<file path="src/rtl/pipelined_cla_alu.sv">
// -----------------------------------------------------------------------------
// pipelined_cla_alu
//   Two-stage pipelined carry-lookahead add/subtract unit. It is the arithmetic
//   back end of the UART ALU command path. Supported ops are ADD, SUB, ADC and
//   SBB. A persistent carry flag chains multi-word arithmetic across
//   back-to-back transactions.
//
//   Stage 1 registers the conditioned operands. It also computes the low half
//   of a+b' for both possible carry-ins (carry-select).
//   Stage 2 resolves the carry-in, selects the low half, adds the high half
//   and produces the flags.
//
// Ports
//   clk         rising-edge clock
//   rst_n       synchronous reset, active-low
//   in_valid    input transaction valid
//   in_ready    unit accepts input this cycle
//   in_a        operand A (two's complement, N bits)
//   in_b        operand B (two's complement, N bits)
//   in_op       00 ADD, 01 SUB, 10 ADC, 11 SBB
//   out_valid   result valid
//   out_ready   downstream accepts result
//   out_result  result (N bits, modulo 2^N)
//   out_flags   {C, V, N, Z, P}
//
// Handshake: valid/ready on both sides.
//   - A transfer happens on a rising edge where valid & ready are both 1.
//   - A producer holding valid must keep its data stable until the transfer.
//   - in_ready depends only on out_valid/out_ready, never on in_valid.
// -----------------------------------------------------------------------------
module pipelined_cla_alu #(
   parameter int N = 16
) (
   input  logic         clk,
   input  logic         rst_n,
   input  logic         in_valid,
   output logic         in_ready,
   input  logic [N-1:0] in_a,
   input  logic [N-1:0] in_b,
   input  logic [1:0]   in_op,
   output logic         out_valid,
   input  logic         out_ready,
   output logic [N-1:0] out_result,
   output logic [4:0]   out_flags
);

   localparam int HALF = N / 2;

   // HALF-bit lookahead adder returning {carry_out, sum}. Each carry is built
   // from the bitwise generate/propagate terms.
   function automatic logic [HALF:0] cla_half(input logic [HALF-1:0] a,
                                              input logic [HALF-1:0] b,
                                              input logic            cin);
      logic [HALF-1:0] g;
      logic [HALF-1:0] p;
      logic [HALF:0]   c;
      g    = a & b;
      p    = a ^ b;
      c    = '0;
      c[0] = cin;
      for (int i = 0; i < HALF; i++) begin
         c[i+1] = g[i] | (p[i] & c[i]);
      end
      return {c[HALF], p ^ c[HALF-1:0]};
   endfunction

   // Pipeline enable: the whole pipe moves together. Bubbles are not collapsed.
   logic en;
   logic accept;

   // Stage 1 registers
   logic            s1_valid_q;
   logic [HALF-1:0] s1_a_hi_q;
   logic [HALF-1:0] s1_b_hi_q;
   logic [1:0]      s1_op_q;
   logic [HALF-1:0] s1_sum0_q;
   logic [HALF-1:0] s1_sum1_q;
   logic            s1_c0_q;
   logic            s1_c1_q;

   // Stage 2 / output registers
   logic            out_valid_q;
   logic [N-1:0]    out_result_q;
   logic [4:0]      out_flags_q;
   logic            carry_q;

   // Stage 1 combinational
   logic [N-1:0]    b_cond;
   logic [HALF:0]   lo0;
   logic [HALF:0]   lo1;

   // Stage 2 combinational
   logic            cin;
   logic            lo_c;
   logic [HALF-1:0] lo_sum;
   logic [HALF:0]   hi;
   logic [N-1:0]    res_d;
   logic            ovf;
   logic [4:0]      flags_d;

   assign en       = ~out_valid_q | out_ready;
   assign in_ready = en;
   assign accept   = in_valid & en;

   always_comb begin
      // SUB/SBB add the inverted B operand. Their carry-in supplies the +1.
      b_cond = in_op[0] ? ~in_b : in_b;
      lo0    = cla_half(in_a[HALF-1:0], b_cond[HALF-1:0], 1'b0);
      lo1    = cla_half(in_a[HALF-1:0], b_cond[HALF-1:0], 1'b1);
   end

   always_comb begin
      // ADC/SBB take carry_q, which already holds the carry of the previous
      // transaction to leave stage 2. ADD uses 0 and SUB uses 1.
      cin     = s1_op_q[1] ? carry_q : s1_op_q[0];
      lo_c    = cin ? s1_c1_q   : s1_c0_q;
      lo_sum  = cin ? s1_sum1_q : s1_sum0_q;
      hi      = cla_half(s1_a_hi_q, s1_b_hi_q, lo_c);
      res_d   = {hi[HALF-1:0], lo_sum};
      ovf     = (s1_a_hi_q[HALF-1] == s1_b_hi_q[HALF-1]) &
                (res_d[N-1] != s1_a_hi_q[HALF-1]);
      flags_d = {hi[HALF], ovf, res_d[N-1], (res_d == '0), ~^res_d};
   end

   always_ff @(posedge clk) begin
      if (!rst_n) begin
         s1_valid_q   <= 1'b0;
         s1_a_hi_q    <= '0;
         s1_b_hi_q    <= '0;
         s1_op_q      <= '0;
         s1_sum0_q    <= '0;
         s1_sum1_q    <= '0;
         s1_c0_q      <= 1'b0;
         s1_c1_q      <= 1'b0;
         out_valid_q  <= 1'b0;
         out_result_q <= '0;
         out_flags_q  <= '0;
         carry_q      <= 1'b0;
      end else if (en) begin
         s1_valid_q <= accept;
         if (accept) begin
            s1_a_hi_q <= in_a[N-1:HALF];
            s1_b_hi_q <= b_cond[N-1:HALF];
            s1_op_q   <= in_op;
            s1_sum0_q <= lo0[HALF-1:0];
            s1_sum1_q <= lo1[HALF-1:0];
            s1_c0_q   <= lo0[HALF];
            s1_c1_q   <= lo1[HALF];
         end
         // A bubble in stage 1 releases the output and keeps its data.
         // Only real results touch carry_q.
         out_valid_q <= s1_valid_q;
         if (s1_valid_q) begin
            out_result_q <= res_d;
            out_flags_q  <= flags_d;
            carry_q      <= flags_d[4];
         end
      end
   end

   assign out_valid  = out_valid_q;
   assign out_result = out_result_q;
   assign out_flags  = out_flags_q;

endmodule
</file>
<file path="config.mk">
export PLATFORM = asap7
export DESIGN_NAME = pipelined_cla_alu
export DESIGN_NICKNAME = d
export VERILOG_FILES = /design/src/rtl/pipelined_cla_alu.sv
export SDC_FILE = /design/constraint.sdc
export NUM_CORES = 1
export LEC_CHECK = 0
export ABC_AREA = 1
export BUFFER_PORTS_ARGS = -buffer_cell BUFx2_ASAP7_75t_R
export CAP_MARGIN = 15
export CORE_MARGIN = 1.5
export CORE_UTILIZATION = 60
export CORNER = TC
export DETAILED_ROUTE_END_ITERATION = 8
export PLACE_DENSITY = 0.92
export SLEW_MARGIN = 0
export SYNTH_ARGS = -nofsm -noshare
export SYNTH_HDL_FRONTEND = slang
export SYNTH_SLANG_ARGS = --single-unit
export TNS_END_PERCENT = 10
</file>
<file path="constraint.sdc">
# times in ps, capacitances in fF
create_clock -name clk -period 1080 [get_ports clk]
set_input_delay 162 -clock clk [delete_from_list [all_inputs] [get_ports clk]]
set_output_delay 162 -clock clk [all_outputs]
set_load 2 [all_outputs]
</file>
==> summary.md, run 1 <==
| Metric | Value |
|---|---|
| Worst r2r path cells | `17` |
| Pre-CTS WS | `408.2 ps` |
| # setup viols final | `0` |
| Fin crit period | `679.2 ps` |
| Internal | `0.1291 mW` |
| Sequential fraction of design power | `39.0%` |
| PnR worst setup slack | `400.8 ps` |
| Slew @ Worst Pin | `206.4 ps` |
| Max-slew headroom | `35.49%` |
| Gate power share | `39.4%` |
| Clk sink count | `58` |
| Syn Area/Cell | `0.1344 sq um` |
| Reg2reg end | `out_flags[1]` |
| Hold buffer count at CTS | `0` |
| Commonest non-fill, non-tap cell in the layout | `BUFx2` |
| Ant. Diodes | `0` |
| WS Path Type | `flip-flop to flip-flop` |
| Synth unique cells | `28` |
| TritonCTS clock tree | `built` |
| Starting Density | `62.31%` |
| Pwr per Cell Area | `3600 nW/um^2` |
| Crit-path max FO | `9` |
| Total die area | `142.6 sq um` |
| Worst hold path depth | `1` |
| ANT nets after route | `0` |
| WP data arrival | `724 ps` |
| Leak pwr | `41.56 nW` |
| Switching Power | `0.06477 mW` |
| Worst-path clk slew | `30 ps` |
| RSZ-0062 raised after global routing | `false` |
| Sw Share | `33.40%` |
| Syn Inst Count | `357` |
| Tcrit/Tclk final | `62.89%` |
| VDD IR max | `1242 uV` |
| Top Ports | `61` |
| Core Util, Final | `69.96%` |
| Hold_sp | `s1_sum0_q[5]` |
| Hold EP | `s1_sum0_q[5]` |
| GP Congestion | `0.5274` |
| Total Wirelength | `826 um` |
| #FFs+latches synth | `58` |
| Max-Cap Viols | `0` |
| Avg Vias per Cell | `6.449` |
| IO Port Bufs | `60` |
| Number of global-route vias before repair | `2,982` |
| 1st-pass router iterations | `4` |
| Clk root buf | `BUFx2` |
| Cts repair resizes | `0` |
| CTS H-tree lvls | `3` |
| Total power | `0.1939 mW` |
| Worst-Skew Late Latency | `62 ps` |
| Via count | `3,057` |
| R2R Setup Slk | `401 ps` |
| DR iter-0 viols | `86` |
| Capturing element type of the critical path | `flip-flop` |
| Global-route wire length before repair | `1.382 mm` |
| Cells after DPL | `460` |
| HP Class | `flip-flop to flip-flop` |
| Outcome | `complete, no violations` |
| Worst Path Required | `1125 ps` |
| Core area | `76.98 sq um` |
| DR WL M4 | `82 um` |
| # Post-CTS Setup Buffers | `0` |
| Synthesized area | `47.97 sq um` |
| Share of layout cells above drive strength 1 | `42.68%` |
| Mapped Nets | `417` |
| Final hold vios | `0` |
| Wire length on M2 | `308 um` |
| Maximum clock rate | `1.472 GHz` |
| Fin cells | `474` |
| Largest net degree at the start of global routing | `49` |
| CP Launch Type | `flip-flop` |
| Chip height | `11.94 um` |
| Row cnt | `32` |
| Post-route setup TNS | `0 ps` |
| Reg-to-Reg Start | `s1_op_q[1]` |
| Routed len/inst | `1.743 um` |
| Worst Skew | `6.127 ps` |
| GRT Util Overall | `7.610%` |
| Seq/Total Area, Yosys | `35.26%` |
| Final routed DRC violation total | `0` |
| WL M3 | `397 um` |
| Clk pwr share | `21.6%` |
| Die width | `11.94 um` |
| Post-DP HPWL | `657.7 um` |
| Pins Over Slew Limit | `0` |
| Grt total ovfl | `0` |
| Most frequent cells in the layout | `BUFx2, INVx1, DFFHQNx1` |
| Total CTS buffers | `9` |
| CTS Buffer Depth | `2` |
| Area Overhead vs Synth | `12.28%` |
| Final nets | `467` |
| Synthesis warning total | `1` |
-- critical path, cell delays in order (launching register included) --
cell and delay (ps):
DFFHQNx1 83, INVx3 22, NOR2x2 27, OR3x1 35, AND2x2 22, FAx1 27, FAx1 32, FAx1 36
FAx1 33, FAx1 38, FAx1 26, INVx1 19, FAx1 29, FAx1 83, OR4x1 48, OR4x1 35
OR5x1 51, AOI21x1 13
-- metal layers --
metal	GRT usage [%]	vias to the layer above	share of wire, %
M1	-	1182	-
M4	2.862	39	9.9
M7	0	-	0
M3	14.90	172	48
M2	16.43	1664	37
M6	0	0	0
M5	3.154	0	4.4
-- metrics by stage --
step                hold slack (ps)  instance area (sq um)
floorplan                     51.38                  47.97
global placement              52.97                  52.49
detailed placement            53.80                  52.49
CTS                           52.97                  53.86
global route                  54.08                  53.86
finish                        52.19                  53.86
-- flip-flops by register name, indices dropped and copies added, names as in the netlist, 2 cells and up --
name / flops
s1_sum1_q: 8
s1_sum0_q: 8
out_result: 15
s1_op_q: 2
s1_b_hi_q: 8
out_flags: 5
s1_a_hi_q: 8
-- power by group through the flow --
stage,registers [mW],clock network [mW],logic [mW]
6_report,0.0756,0.0418,0.0765
5_1_grt,0.0760,0.0440,0.0798
4_1_cts,0.0757,0.0417,0.0769
3_5_place_dp,0.0783,0,0.0767
3_3_place_gp,0.0782,0,0.0754
2_1_floorplan,0.0776,0,0.0686
-- cells in the mapped netlist --
cell type / count / area share [%]
INVx1: 61 / 5.6
DFFHQNx1: 58 / 35
OA21x2: 46 / 9.8
FAx1: 22 / 9.4
AO21x1: 21 / 3.8
AOI21x1: 20 / 4.9
BUFx2: 19 / 2.9
NAND2x1: 19 / 3.5
XOR2x2: 18 / 6.0
OAI21x1: 16 / 3.9
OA211x2: 14 / 3.4
XNOR2x2: 6 / 2.0
XOR2x1: 6 / 2.2
AND2x2: 4 / 0.73
NAND2x2: 4 / 1.2
OR3x1: 4 / 0.73
NOR2x1: 3 / 0.55
NOR2x2: 3 / 0.91
INVx3: 2 / 0.30
OR2x2: 2 / 0.36
OR4x1: 2 / 0.43
AND2x4: 1 / 0.30
AND3x1: 1 / 0.18
AOI221x1: 1 / 0.43
BUFx12f: 1 / 0.55
BUFx3: 1 / 0.18
OR5x1: 1 / 0.24
XNOR2x1: 1 / 0.36
-- logic make-up (layout without fill, tap and decap cells) --
logic type | Yosys count | count (layout) | share of synthesized area, %
AO/OA/AOI/OAI | 118 | 118 | 26.20
XOR/XNOR | 31 | 31 | 10.58
adder cells (fa/ha/maj) | 22 | 22 | 9.362
buffers and inverters | 84 | 137 | 9.483
flip-flops | 58 | 58 | 35.26
AND/OR/NAND/NOR | 44 | 44 | 9.119
-- area by class of cell --
cell class | count | area, sq um
clock inverter | 1 | 0.07290
sequential | 58 | 16.91
clock buffer | 13 | 1.298
timing repair buffer | 60 | 4.374
fill | 388 | 23.12
multi-input combinational | 215 | 26.51
tap | 64 | 1.866
inverter | 63 | 2.829
-- worst max path at each step --
stage,depth (start not counted),start,endpoint,slack [ps]
after detailed placement,17,s1_op_q[1],out_flags[1],408
after CTS,17,s1_op_q[1],out_flags[1],401
after floorplan,17,s1_op_q[1],out_flags[1],436
after global routing,17,s1_op_q[1],out_flags[1],383
after global placement,16,s1_op_q[1],out_flags[1],429
final,17,s1_op_q[1],out_flags[1],401
(Power assumes the default switching activity.)
==> run 2: changes to the inputs <==
--- a/config.mk
+++ b/config.mk
@@ -5,14 +5,14 @@
 export SDC_FILE = /design/constraint.sdc
 export NUM_CORES = 1
 export LEC_CHECK = 0
-export ABC_AREA = 1
+export ABC_AREA = 0
 export BUFFER_PORTS_ARGS = -buffer_cell BUFx2_ASAP7_75t_R
 export CAP_MARGIN = 15
 export CORE_MARGIN = 1.5
-export CORE_UTILIZATION = 60
+export CORE_UTILIZATION = 52
 export CORNER = TC
 export DETAILED_ROUTE_END_ITERATION = 8
-export PLACE_DENSITY = 0.92
+export PLACE_DENSITY = 0.86
 export SLEW_MARGIN = 0
 export SYNTH_ARGS = -nofsm -noshare
 export SYNTH_HDL_FRONTEND = slang
==> constraint.sdc (replaced) <==
# times in ps, capacitances in fF
create_clock -name clk -period 590 [get_ports clk]
set_input_delay 88.5 -clock clk [delete_from_list [all_inputs] [get_ports clk]]
set_output_delay 88.5 -clock clk [all_outputs]
set_load 2 [all_outputs]
==> summary.md, run 2 <==
| Metric | Value |
|---|---|
| VDD IR max | `1814 uV` |
| HP Class | `input port to flip-flop` |
| Max-slew headroom | `31.46%` |
| Ant. Diodes | `0` |
| Yosys top cell area share | `36.01%` |
| Synth unique cells | `27` |
| Top Ports | `61` |
| Grt total ovfl | `0` |
| Core Util, Final | `63.34%` |
| Fin cells | `493` |
| Clk sink count | `58` |
| Fin crit period | `664.5 ps` |
| RSZ-0062 raised after global routing | `true` |
| Clk pwr share | `22.9%` |
| Post-route setup TNS | `-144.6 ps` |
| Core area | `86.75 sq um` |
| Syn Area/Cell | `0.1342 sq um` |
| IO Port Bufs | `60` |
| Total Wirelength | `828 um` |
| Pins Over Slew Limit | `0` |
| Largest net degree at the start of global routing | `56` |
| Switching Power | `0.1085 mW` |
| PnR worst setup slack | `-74.55 ps` |
| Hold buffer count at CTS | `0` |
| CP Launch Type | `flip-flop` |
| Syn Inst Count | `350` |
| Crit-path max FO | `3` |
| GP Congestion | `0.5904` |
| CTS H-tree lvls | `3` |
| Commonest non-fill, non-tap cell in the layout | `BUFx2` |
| Synthesized area | `46.96 sq um` |
| Sw Share | `30.40%` |
| Routed len/inst | `1.680 um` |
| Final nets | `480` |
| Sequential fraction of design power | `38.4%` |
| WS Path Type | `flip-flop to flip-flop` |
| Post-DP HPWL | `674 um` |
| Max reg flops | `15` |
| Pwr per Cell Area | `6493 nW/um^2` |
| Worst Skew | `4.815 ps` |
| 1st-pass router iterations | `4` |
| Mapped Nets | `410` |
| Final hold vios | `0` |
| Top-count cell post-synth | `INVx1` |
| TritonCTS clock tree | `built` |
| Commonest cells post-synth | `INVx1, DFFHQNx1, OA211x2` |
| Global-route wire length before repair | `1.369 mm` |
| Gate power share | `38.7%` |
| Capturing element type of the critical path | `flip-flop` |
| Number of global-route vias before repair | `3,034` |
| Design Area, Final | `54.95 sq um` |
| Outcome | `complete, but fails checks` |
| Tcrit/Tclk final | `112.6%` |
| Ys flop type | `DFFHQNx1` |
| Die width | `12.50 um` |
| Most frequent cells in the layout | `BUFx2, INVx1, OA211x2, DFFHQNx1, NAND2x1` |
| Cell taking the most area after synthesis | `DFFHQNx1` |
| Synth area leaders | `DFFHQNx1, OA211x2, FAx1` |
| Total die area | `156.3 sq um` |
| Area Overhead vs Synth | `17.01%` |
| Via count | `3,106` |
| # setup viols final | `2` |
| Dpl cell area | `53.04 sq um` |
| Total CTS buffers | `9` |
| Synthesis warning total | `1` |
| WP data arrival | `714 ps` |
| Avg Vias per Cell | `6.300` |
| GRT Util Overall | `6.897%` |
| Final routed DRC violation total | `0` |
| Clk root buf | `BUFx2` |
| Seq/Total Area, Yosys | `36.01%` |
| Total power | `0.3568 mW` |
| Hold_ws | `55.10 ps` |
| Slew @ Worst Pin | `219.3 ps` |
| Pre-CTS WS | `-78.17 ps` |
| Failing checks | `negative setup slack` |
| CTS Buffer Depth | `2` |
| Cells after DPL | `473` |
| Cts repair resizes | `0` |
| #FFs+latches synth | `58` |
| Chip height | `12.50 um` |
| ANT nets after route | `0` |
| DR iter-0 viols | `59` |
| Internal | `0.2483 mW` |
| Worst-Skew Late Latency | `62 ps` |
| Max-Cap Viols | `0` |
| Worst-path clk slew | `29 ps` |
| Leak pwr | `43.34 nW` |
| Asr flop ratio synth | `0%` |
| Worst Path Required | `639 ps` |
| Share of layout cells above drive strength 1 | `48.47%` |
| Starting Density | `54.13%` |
| Row cnt | `34` |
| Maximum clock rate | `1.505 GHz` |
run 2: cell count changes after synthesis, sizes merged, moves of 4 or more:
cell / delta
OA211: +44
AND4: +4
AOI21: -19
OA21: -41
OAI21: -15
AO21: -9
NAND2: +19
XOR2: -10
XNOR2: +12
OR2: +4
run 2: worst paths after layout:
check,depth (start not counted),startpoint,to,slack [ps]
hold reg to reg,1,out_result[5],out_result[5],57
setup reg to reg,20,s1_op_q[1],out_flags[0],-75
hold / removal,2,in_a[10],s1_a_hi_q[2],55
setup / recovery,20,s1_op_q[1],out_flags[0],-75
run 2: final cells by class:
type | instances | area, sq um
fillers | 441 | 31.80
multi-input cells | 209 | 25.63
clock buffers | 16 | 1.560
inverters | 62 | 2.741
flip-flops and latches | 58 | 16.91
repair buffers | 80 | 6.124
well taps | 68 | 1.983
run 2: kinds of logic (layout without fill, tap and decap cells):
group / count (synthesis) / in the layout / synth area share (%)
compound gates: 81 / 81 / 19.68
xor+xnor: 33 / 33 / 11.39
fa+ha+maj: 22 / 22 / 9.562
buf+inv: 83 / 158 / 9.407
flops: 58 / 58 / 36.01
simple gates: 73 / 73 / 13.94
run 2: critical path, stage by stage, from the launching register on:
cell,delay (ps)
DFFHQNx1,65
BUFx3,27
OA21x2,25
AND2x2,19
AO21x1,26
FAx1,32
FAx1,33
FAx1,39
FAx1,33
FAx1,39
FAx1,24
INVx1,18
FAx1,29
FAx1,52
BUFx3,28
XNOR2x2,29
XNOR2x2,35
XNOR2x2,30
XNOR2x1,24
XNOR2x1,23
AO21x2,21
run 2: repair_timing:
action                                 4_1_cts  5_1_grt
setup endpoints to repair                    2        3
pin swaps                                    3       16
endpoints found under the hold margin        0        0
setup buffers                                2        2
run 2: routing by layer:
metal	up-vias	GRT usage, %	wire (um)
M7	-	0	0
M6	0	0	0
M5	0	3.566	56
M4	40	2.632	82
M3	190	12.98	382
M2	1650	14.71	307
M1	1226	-	-
run 2: power by group through the flow:
| stage | sequential, mW | combinational (mW) | clock (mW) |
|---|---|---|---|
| 5_1_grt | 0.137 | 0.145 | 0.0862 |
| 2_1_floorplan | 0.141 | 0.117 | 0 |
| 3_5_place_dp | 0.142 | 0.137 | 0 |
| 6_report | 0.137 | 0.138 | 0.0817 |
| 3_3_place_gp | 0.142 | 0.135 | 0 |
| 4_1_cts | 0.137 | 0.138 | 0.0821 |
==> run 3: changes to the inputs <==
--- a/config.mk
+++ b/config.mk
@@ -11,7 +11,9 @@
 export CORE_MARGIN = 1.5
 export CORE_UTILIZATION = 52
 export CORNER = TC
+export CTS_CLUSTER_SIZE = 30
 export DETAILED_ROUTE_END_ITERATION = 8
+export MAX_ROUTING_LAYER = M5
 export PLACE_DENSITY = 0.86
 export SLEW_MARGIN = 0
 export SYNTH_ARGS = -nofsm -noshare
==> summary.md, run 3 (synthesis results as in run 2) <==
| Metric | Value |
|---|---|
| Starting Density | `54.13%` |
| R2R Setup Slk | `-76 ps` |
| Switching Power | `0.1085 mW` |
| Worst-path clk slew | `29 ps` |
| Total die area | `156.3 sq um` |
| Worst Path Required | `640 ps` |
| Failing checks | `negative setup slack` |
| Post-route setup TNS | `-147.6 ps` |
| Total CTS buffers | `9` |
| Commonest non-fill, non-tap cell in the layout | `BUFx2` |
| GP Congestion | `0.6252` |
| Number of global-route vias before repair | `3,040` |
| Gate power share | `38.7%` |
| Slew @ Worst Pin | `217.5 ps` |
| Largest net degree at the start of global routing | `56` |
| Cts repair resizes | `0` |
| CP Launch Type | `flip-flop` |
| GRT Util Overall | `8.969%` |
| ANT nets after route | `0` |
| Hold_sp | `in_a[10]` |
| HP Class | `input port to flip-flop` |
| Row cnt | `34` |
| RSZ-0062 raised after global routing | `true` |
| Most frequent cells in the layout | `BUFx2, INVx1, OA211x2, DFFHQNx1, NAND2x1` |
| IO Port Bufs | `60` |
| Sw Share | `30.41%` |
| Worst-Skew Late Latency | `62 ps` |
| WP data arrival | `716 ps` |
| Hold EP | `s1_a_hi_q[2]` |
| Total Wirelength | `827 um` |
| Core area | `86.75 sq um` |
| Leak pwr | `43.34 nW` |
| Reg-to-Reg Start | `s1_op_q[1]` |
| Via count | `3,121` |
| Crit-path max FO | `3` |
| Reg2reg end | `out_flags[0]` |
| PnR worst setup slack | `-75.71 ps` |
| Fin cells | `493` |
| Hold_ws | `54.50 ps` |
| Maximum clock rate | `1.502 GHz` |
| Grt total ovfl | `0` |
| Layout fillers | `441` |
| Area Overhead vs Synth | `17.01%` |
| Worst hold path depth | `2` |
| Post-DP HPWL | `674 um` |
| Final hold vios | `0` |
| CTS H-tree lvls | `3` |
| Max-Cap Viols | `0` |
| Pins Over Slew Limit | `0` |
| Global-route wire length before repair | `1.366 mm` |
| WS Path Type | `flip-flop to flip-flop` |
| Total power | `0.3569 mW` |
| Max reg flops | `15` |
| VDD IR max | `1816 uV` |
| Worst r2r path cells | `20` |
| CTS Buffer Depth | `2` |
| Chip height | `12.50 um` |
| 1st-pass router iterations | `4` |
| Final nets | `480` |
| DR iter-0 viols | `87` |
| Ant. Diodes | `0` |
| Tcrit/Tclk final | `112.8%` |
| Clk pwr share | `22.9%` |
| Worst Skew | `4.921 ps` |
| Outcome | `complete, but fails checks` |
| Share of layout cells above drive strength 1 | `48.47%` |
| Max-slew headroom | `32.03%` |
| Cells after DPL | `473` |
| Avg Vias per Cell | `6.331` |
| Sequential fraction of design power | `38.4%` |
| # setup viols final | `2` |
| Pwr per Cell Area | `6495 nW/um^2` |
| Die width | `12.50 um` |
| TritonCTS clock tree | `built` |
| Routed len/inst | `1.677 um` |
| Capturing element type of the critical path | `flip-flop` |
| Fin crit period | `665.7 ps` |
| Top Ports | `61` |
| Clk root buf | `BUFx2` |
| Clk sink count | `58` |
| Internal | `0.2483 mW` |
| Final routed DRC violation total | `0` |
==> run 3: cell counts in the layout (fill, tap and decap cells not counted) <==
No cell type changed its count.
==> run 3: power by group through the flow <==
stage               combinational, mW  sequential, mW  clock [mW]
finish                          0.138           0.137      0.0819
global route                    0.145           0.137      0.0862
CTS                             0.138           0.137      0.0821
detailed placement              0.137           0.142           0
global placement                0.135           0.142           0
floorplan                       0.117           0.141           0
==> run 3: cell type report <==
cell class | count | area [sq um] | share of cell area [%]
flip-flops and latches | 58 | 16.91 | 30.78
repair buffers | 80 | 6.124 | 11.14
multi-input cells | 209 | 25.63 | 46.64
inverters | 62 | 2.741 | 4.988
clock buffers | 16 | 1.560 | 2.839
well taps | 68 | 1.983 | 3.608
==> run 3: worst max-delay path: stages (launching register included) <==
cell      delay, ps
DFFHQNx1         64
BUFx3            27
OA21x2           25
AND2x2           19
AO21x1           26
FAx1             32
FAx1             33
FAx1             39
FAx1             33
FAx1             39
FAx1             25
INVx1            18
FAx1             29
FAx1             53
BUFx3            28
XNOR2x2          29
XNOR2x2          35
XNOR2x2          30
XNOR2x1          24
XNOR2x1          23
AO21x2           21
==> run 3: worst max path at each step <==
stage	start	to	depth (start not counted)
floorplan	s1_op_q[1]	out_flags[0]	20
global placement	s1_op_q[1]	out_flags[0]	19
detailed placement	s1_op_q[1]	out_flags[0]	19
CTS	s1_op_q[1]	out_flags[0]	20
global route	s1_op_q[1]	out_flags[0]	20
finish	s1_op_q[1]	out_flags[0]	20
==> run 3: repair_timing <==
| item | CTS | global route |
|---|---|---|
| hold buffers | 0 | 0 |
| hold endpoints to repair | 0 | 0 |
| setup buffers | 2 | 2 |
| pin swaps | 3 | 16 |
| endpoints found under the setup margin | 2 | 3 |
| gates cloned | 0 | 0 |
==> run 3: metrics by stage <==
stage | worst slack, ps | util, % | cell area (sq um)
after floorplan | -78.72 | - | 46.96
after global placement | -60.33 | 61.14 | 53.04
after detailed placement | -78.25 | 61.14 | 53.04
after CTS | -72.53 | 63.14 | 54.78
after global routing | -92.83 | 63.34 | 54.95
final | -75.71 | 63.34 | 54.95
==> run 3: routing by layer <==
| metal | part of all wire [%] | global-route usage, % | wire length, um | up-vias |
|---|---|---|---|---|
| M7 | 0 | - | 0 | - |
| M6 | 0 | - | 0 | 0 |
| M5 | 5.9 | 3.110 | 49 | 0 |
| M4 | 9.1 | 2.449 | 75 | 38 |
| M3 | 46 | 13.08 | 382 | 197 |
| M2 | 39 | 15.14 | 320 | 1660 |
| M1 | - | - | - | 1226 |
